`src/rtl/spi_register_bridge.sv`:
```
// -----------------------------------------------------------------------------
// spi_register_bridge
//
// Turns the word stream from the SPI secondary shift stage into register
// accesses. Each chip-select frame opens with a command word: the MSB is the
// direction (1 = write, 0 = read) and the low ADDR_BITS bits are the start
// address. The data words that follow form a burst with an auto-incrementing
// address that wraps modulo NUM_REGS. Every written word also appears as a
// one-clock strobe for the downstream motion/stepper configuration logic.
//
// Ports:
//   clk                 system clock
//   rst                 synchronous, active-high reset
//   neg_enable          raw SPI chip-select pin, low = frame active
//   word_ready          one-clock pulse: data_word_received holds a full word
//   data_word_received  word from the SPI secondary, valid with word_ready
//   data_word_to_send   word the SPI secondary shifts out next
//   reg_write_valid     one-clock write strobe
//   reg_write_addr      address of the strobed write
//   reg_write_data      data of the strobed write
//   status_count        data words written since reset, wrapping
// -----------------------------------------------------------------------------
module spi_register_bridge #(
    parameter int WORD_BITS = 8,
    parameter int ADDR_BITS = 4,
    parameter int NUM_REGS  = 16
) (
    input  logic                 clk,
    input  logic                 rst,
    input  logic                 neg_enable,
    input  logic                 word_ready,
    input  logic [WORD_BITS-1:0] data_word_received,
    output logic [WORD_BITS-1:0] data_word_to_send,
    output logic                 reg_write_valid,
    output logic [ADDR_BITS-1:0] reg_write_addr,
    output logic [WORD_BITS-1:0] reg_write_data,
    output logic [WORD_BITS-1:0] status_count
);

    localparam logic [2:0] IDLE  = 3'd0;
    localparam logic [2:0] CMD   = 3'd1;
    localparam logic [2:0] WRITE = 3'd2;
    localparam logic [2:0] READ  = 3'd3;
    localparam logic [2:0] ERR   = 3'd4;

    localparam logic [ADDR_BITS-1:0] LAST_ADDR = ADDR_BITS'(NUM_REGS - 1);

    logic [WORD_BITS-1:0] reg_file [NUM_REGS];
    logic [2:0]           state;
    logic [ADDR_BITS-1:0] addr;

    // Two-flop synchronizer for the raw pin, plus one more flop holding the
    // previous synchronized value for falling-edge (frame start) detection.
    logic sync_1;
    logic sync_2;
    logic sync_prev;

    logic                 cs_active;
    logic                 frame_start;
    logic                 cmd_rw;
    logic [ADDR_BITS-1:0] cmd_addr;
    logic                 cmd_addr_bad;
    logic [ADDR_BITS-1:0] next_addr;

    assign cs_active    = !sync_2;
    assign frame_start  = sync_prev && !sync_2;
    assign cmd_rw       = data_word_received[WORD_BITS-1];
    assign cmd_addr     = data_word_received[ADDR_BITS-1:0];
    assign cmd_addr_bad = int'(cmd_addr) >= NUM_REGS;
    assign next_addr    = (addr == LAST_ADDR) ? '0 : addr + ADDR_BITS'(1);

    // NOTE: every flop here uses non-blocking assignment so that all state
    // updates on an edge see the pre-edge values of every other flop.
    always_ff @(posedge clk) begin
        if (rst) begin
            state             <= IDLE;
            addr              <= '0;
            sync_1            <= 1'b1;
            sync_2            <= 1'b1;
            sync_prev         <= 1'b1;
            data_word_to_send <= '0;
            reg_write_valid   <= 1'b0;
            reg_write_addr    <= '0;
            reg_write_data    <= '0;
            status_count      <= '0;
            // NOTE: the register file is small and must read back as zero
            // after reset, so it is built from resettable flops, not a RAM.
            for (int i = 0; i < NUM_REGS; i++) begin
                reg_file[i] <= '0;
            end
        end else begin
            sync_1          <= neg_enable;
            sync_2          <= sync_1;
            sync_prev       <= sync_2;
            reg_write_valid <= 1'b0;

            case (state)
                IDLE: begin
                    // word_ready is deliberately ignored here, including in
                    // the frame-start cycle itself.
                    data_word_to_send <= status_count;
                    if (frame_start) begin
                        state <= CMD;
                    end
                end
                CMD: begin
                    if (word_ready) begin
                        addr <= cmd_addr;
                        if (cmd_addr_bad) begin
                            state             <= ERR;
                            data_word_to_send <= '1;
                        end else if (cmd_rw) begin
                            state <= WRITE;
                        end else begin
                            state             <= READ;
                            data_word_to_send <= reg_file[cmd_addr];
                        end
                    end
                end
                WRITE: begin
                    if (word_ready) begin
                        reg_file[addr]  <= data_word_received;
                        reg_write_valid <= 1'b1;
                        reg_write_addr  <= addr;
                        reg_write_data  <= data_word_received;
                        status_count    <= status_count + WORD_BITS'(1);
                        addr            <= next_addr;
                    end
                end
                READ: begin
                    if (word_ready) begin
                        addr              <= next_addr;
                        data_word_to_send <= reg_file[next_addr];
                    end
                end
                ERR: begin
                    data_word_to_send <= '1;
                end
                default: begin
                    state <= IDLE;
                end
            endcase

            // Chip-select release wins over the state's own next-state choice,
            // but a word accepted in this same cycle has already been handled
            // above. Any partial burst is dropped.
            if (!cs_active && state != IDLE) begin
                state             <= IDLE;
                data_word_to_send <= status_count;
            end
        end
    end

endmodule

```
`config.mk`:
```
export PLATFORM = asap7
export DESIGN_NAME = spi_register_bridge
export DESIGN_NICKNAME = d
export VERILOG_FILES = /design/src/rtl/spi_register_bridge.sv
export SDC_FILE = /design/constraint.sdc
export NUM_CORES = 1
export LEC_CHECK = 0
export ABC_AREA = 0
export ABC_CLOCK_PERIOD_IN_PS = 420
export BUFFER_PORTS_ARGS = -buffer_cell BUFx4_ASAP7_75t_R
export CORE_MARGIN = 2
export CORE_UTILIZATION = 55
export CORNER = TC
export CTS_CLUSTER_SIZE = 14
export DETAILED_ROUTE_END_ITERATION = 8
export PLACE_DENSITY = 0.74
export SETUP_SLACK_MARGIN = 40.0
export SLEW_MARGIN = 20
export SYNTH_ARGS = -nofsm -noshare
export SYNTH_HDL_FRONTEND = slang
export SYNTH_SLANG_ARGS = --single-unit
```
`constraint.sdc`:
```
# times in ps, capacitances in fF
create_clock -name clk -period 420 [get_ports clk]
set_input_delay 42 -clock clk [delete_from_list [all_inputs] [get_ports clk]]
set_output_delay 42 -clock clk [all_outputs]
set_load 1 [all_outputs]
```
==> results_dict.tcl <==
set metrics [dict create \
    synth_area_per_cell_um2 0.121 \
    power_mw 1.02 \
    fillers 1306 \
    dp_hpwl_um 2210 \
    path_depth 6 \
    drc 0 \
    worst_pin_slew_ps 241 \
    dp.cells 1229 \
    whs_path_depth 2 \
    port_buffers 40 \
    via_per_inst 8.57 \
    cp_cell_sequence "BUFx10 -> OA211x2 -> OR3x1 -> AO33x2 -> OR5x1 -> OA211x2" \
    drive_gt1_share_pct 37.6 \
    ir_worst_vdd_mv 2.85 \
    grtUsageTotal_pct 10.4 \
    crit_family "compound AO/OA/AOI/OAI gates" \
    skew_ps 11.5 \
    cts_buffer_depth 2 \
    syn_nets 1170 \
    maxSlewViolCount 0 \
    worst_ep_arrival_time_ps 465 \
    dieArea_um2 398 \
    clkTransAtPathRegs_ps 18 \
    reg2reg_depth 6 \
    syn_to_final_growth_pct 6.61 \
    worstSetupPathType "reg -> reg" \
    grt_start_max_net_pins 110 \
    grt_setup_unrepaired "true" \
    cts_made_buffers 17 \
    placed_area_um2 141 \
    grt_pass1_wl_um 5220 \
    ys_seq_elements 166 \
    seq_area_frac_synth_pct 34.6 \
    slowest_delay_ps 72 \
    drt_iter0_markers 403 \
    yosysUniqueCellTypes 25 \
    min_path_type "in -> reg" \
    cts_tree "built" \
    place.gp.congestion 0.601 \
    max-cap-violations 0 \
    finalInstanceArea_um2 149 \
    vias 10900 \
    hold_slack_ps 3.14 \
    clock_latency_ps 92 \
    chipHeight_um 19.9 \
    grt_pass1_vias 9382 \
    ctsRootBufferMaster "BUFx4" \
    fin_setup_tns_ps 0 \
    coreArea_um2 249 \
    critPathBufInv 1 \
    post-route-util_pct 59.9 \
    fin_cells 1267 \
    crit_required_ps 503 \
    synth_area_leaders "DFFHQNx1 (35%), OA21x2 (10%), OA211x2 (8.3%)" \
    syn-instance-count 1158 \
    place_worst_setup_slack_ps 53.0 \
    rows 58 \
    period_share_pct 90.9 \
    start_util_pct 56.2 \
    leakagePower_nw 160 \
    crit_path_end_kind "register" \
    path_max_fanout 109 \
    wl_m3_um 1710 \
    avgRoutedWirePerCell_um 2.75 \
    netlist_area_um2 140 \
    cp_slowest_cell "DFFHQNx3" \
    cp-start-kind "register" \
    post-route-min-period_ps 382 \
    drtAntennaViolNets 0 \
    fmax_ghz 2.62 \
    ys_warn_count 1 \
    grt.overflow.total 0 \
    setup_slack_ps 38.3 \
    crit_path_frequent_cell "OA211x2" \
    hold_viol 0 \
    n_antenna_cell 0 \
    yosysTopAreaCellShare_pct 34.6 \
    synth_top_area_cell "DFFHQNx1" \
    routed_wl_um 3480 \
    top_layer_used "M7" \
    dieWidth_um 19.9 \
    fin_nets 1150 \
    first_pass_iters 4 \
    ioPinCount 41 \
    dr_wl_m4_um 472 \
    slew_headroom_pct 24.6 \
    status "complete, no violations" \
    finalSetupViolations 0 \
    cts_max_level 4 \
    cts.sink_count 166 \
    drt-m2-wl_um 1240 \
    powerDensity_nw_per_um2 6870 \
]
## final cells by class
| class | count | area, um2 | area share, % |
|---|---|---|---|
| clock buffers | 22 | 5.19 | 3.48 |
| clock inverters | 10 | 1.74 | 1.16 |
| inverters | 110 | 4.83 | 3.24 |
| multi-input cells | 767 | 77.7 | 52.2 |
| flip-flops and latches | 166 | 48.4 | 32.5 |
| well taps | 116 | 3.38 | 2.27 |
| repair buffers | 76 | 7.67 | 5.15 |
## layer usage
layer  up-vias  GRT usage [%]
M1        4055              -
M2        5865           24.3
M3         863           21.5
M4          72           2.94
M5           2           1.65
M6           2              0
M7           -          0.115
## timing repair
action                     CTS  global route
resized for setup            0             1
setup endpoints to repair    0             5
setup buffers                0             0
hold endpoints to repair     3             6
hold buffers                 3             3
## cell usage after synthesis, drive strengths merged
master	n
DFFHQN	166
OA21	137
NAND2	117
BUF	115
INV	110
OA211	100
AO32	79
OAI21	61
AO21	60
AND2	55
OR3	49
OR2	23
NOR2	22
AND3	21
AOI21	8
OR4	8
XNOR2	7
AO22	6
AND4	5
AOI22	4
OR5	3
AO33	2
## final timing paths
kind,end,slack (ps),startpoint
hold reg to reg,sync_2,48,sync_1
setup reg to reg,data_word_to_send[1],38,addr[1]
setup / recovery,data_word_to_send[1],38,addr[1]
hold / removal,reg_file[12][4],3,data_word_received[4]
## logic make-up after synthesis
kind of cell / synth area share, %
AO/OA/AOI/OAI: 35.7
AND/OR/NAND/NOR: 19.2
buffers and inverters: 9.72
flip-flops: 34.6
XOR/XNOR: 0.814
## sequential cells by signal, indices dropped and copies added, names as in the netlist
| signal | cells |
|---|---|
| reg_file | 128 |
| status_count | 8 |
| reg_write_addr | 4 |
| reg_write_data | 8 |
| sync_1 | 1 |
| reg_write_valid | 1 |
| data_word_to_send | 8 |
| sync_2 | 1 |
| state | 2 |
| sync_prev | 1 |
| addr | 4 |
## worst register-to-register path, stage delays in order (launching register included)
cell	delay, ps
DFFHQNx3	72
BUFx10	47
OA211x2	98
OR3x1	31
AO33x2	40
OR5x1	49
OA211x2	38
## layout by cell type (no fill, tap or decap), types with 4 or more instances in the layout
master      n
DFFHQNx1  165
OA21x2    137
NAND2x1   117
INVx1     109
OA211x2   100
AO32x1     79
OAI21x1    61
AO21x1     60
AND2x2     55
OR3x1      49
BUFx4      41
BUFx3      24
OR2x2      23
NOR2x1     22
AND3x1     21
BUFx10     17
AOI21x1     8
OR4x1       8
BUFx2       7
XNOR2x2     6
AO22x1      6
AND4x1      5
AOI22x1     4
BUFx24      4
BUFx6f      4
## power breakdown
group          switching, mW  leakage [nW]  internal (mW)
sequential          0.000918          36.4          0.468
clock                  0.205          9.35          0.280
combinational         0.0437           114         0.0266
total                  0.250           160          0.774
Note: power is estimated with default switching activity, not from simulation.
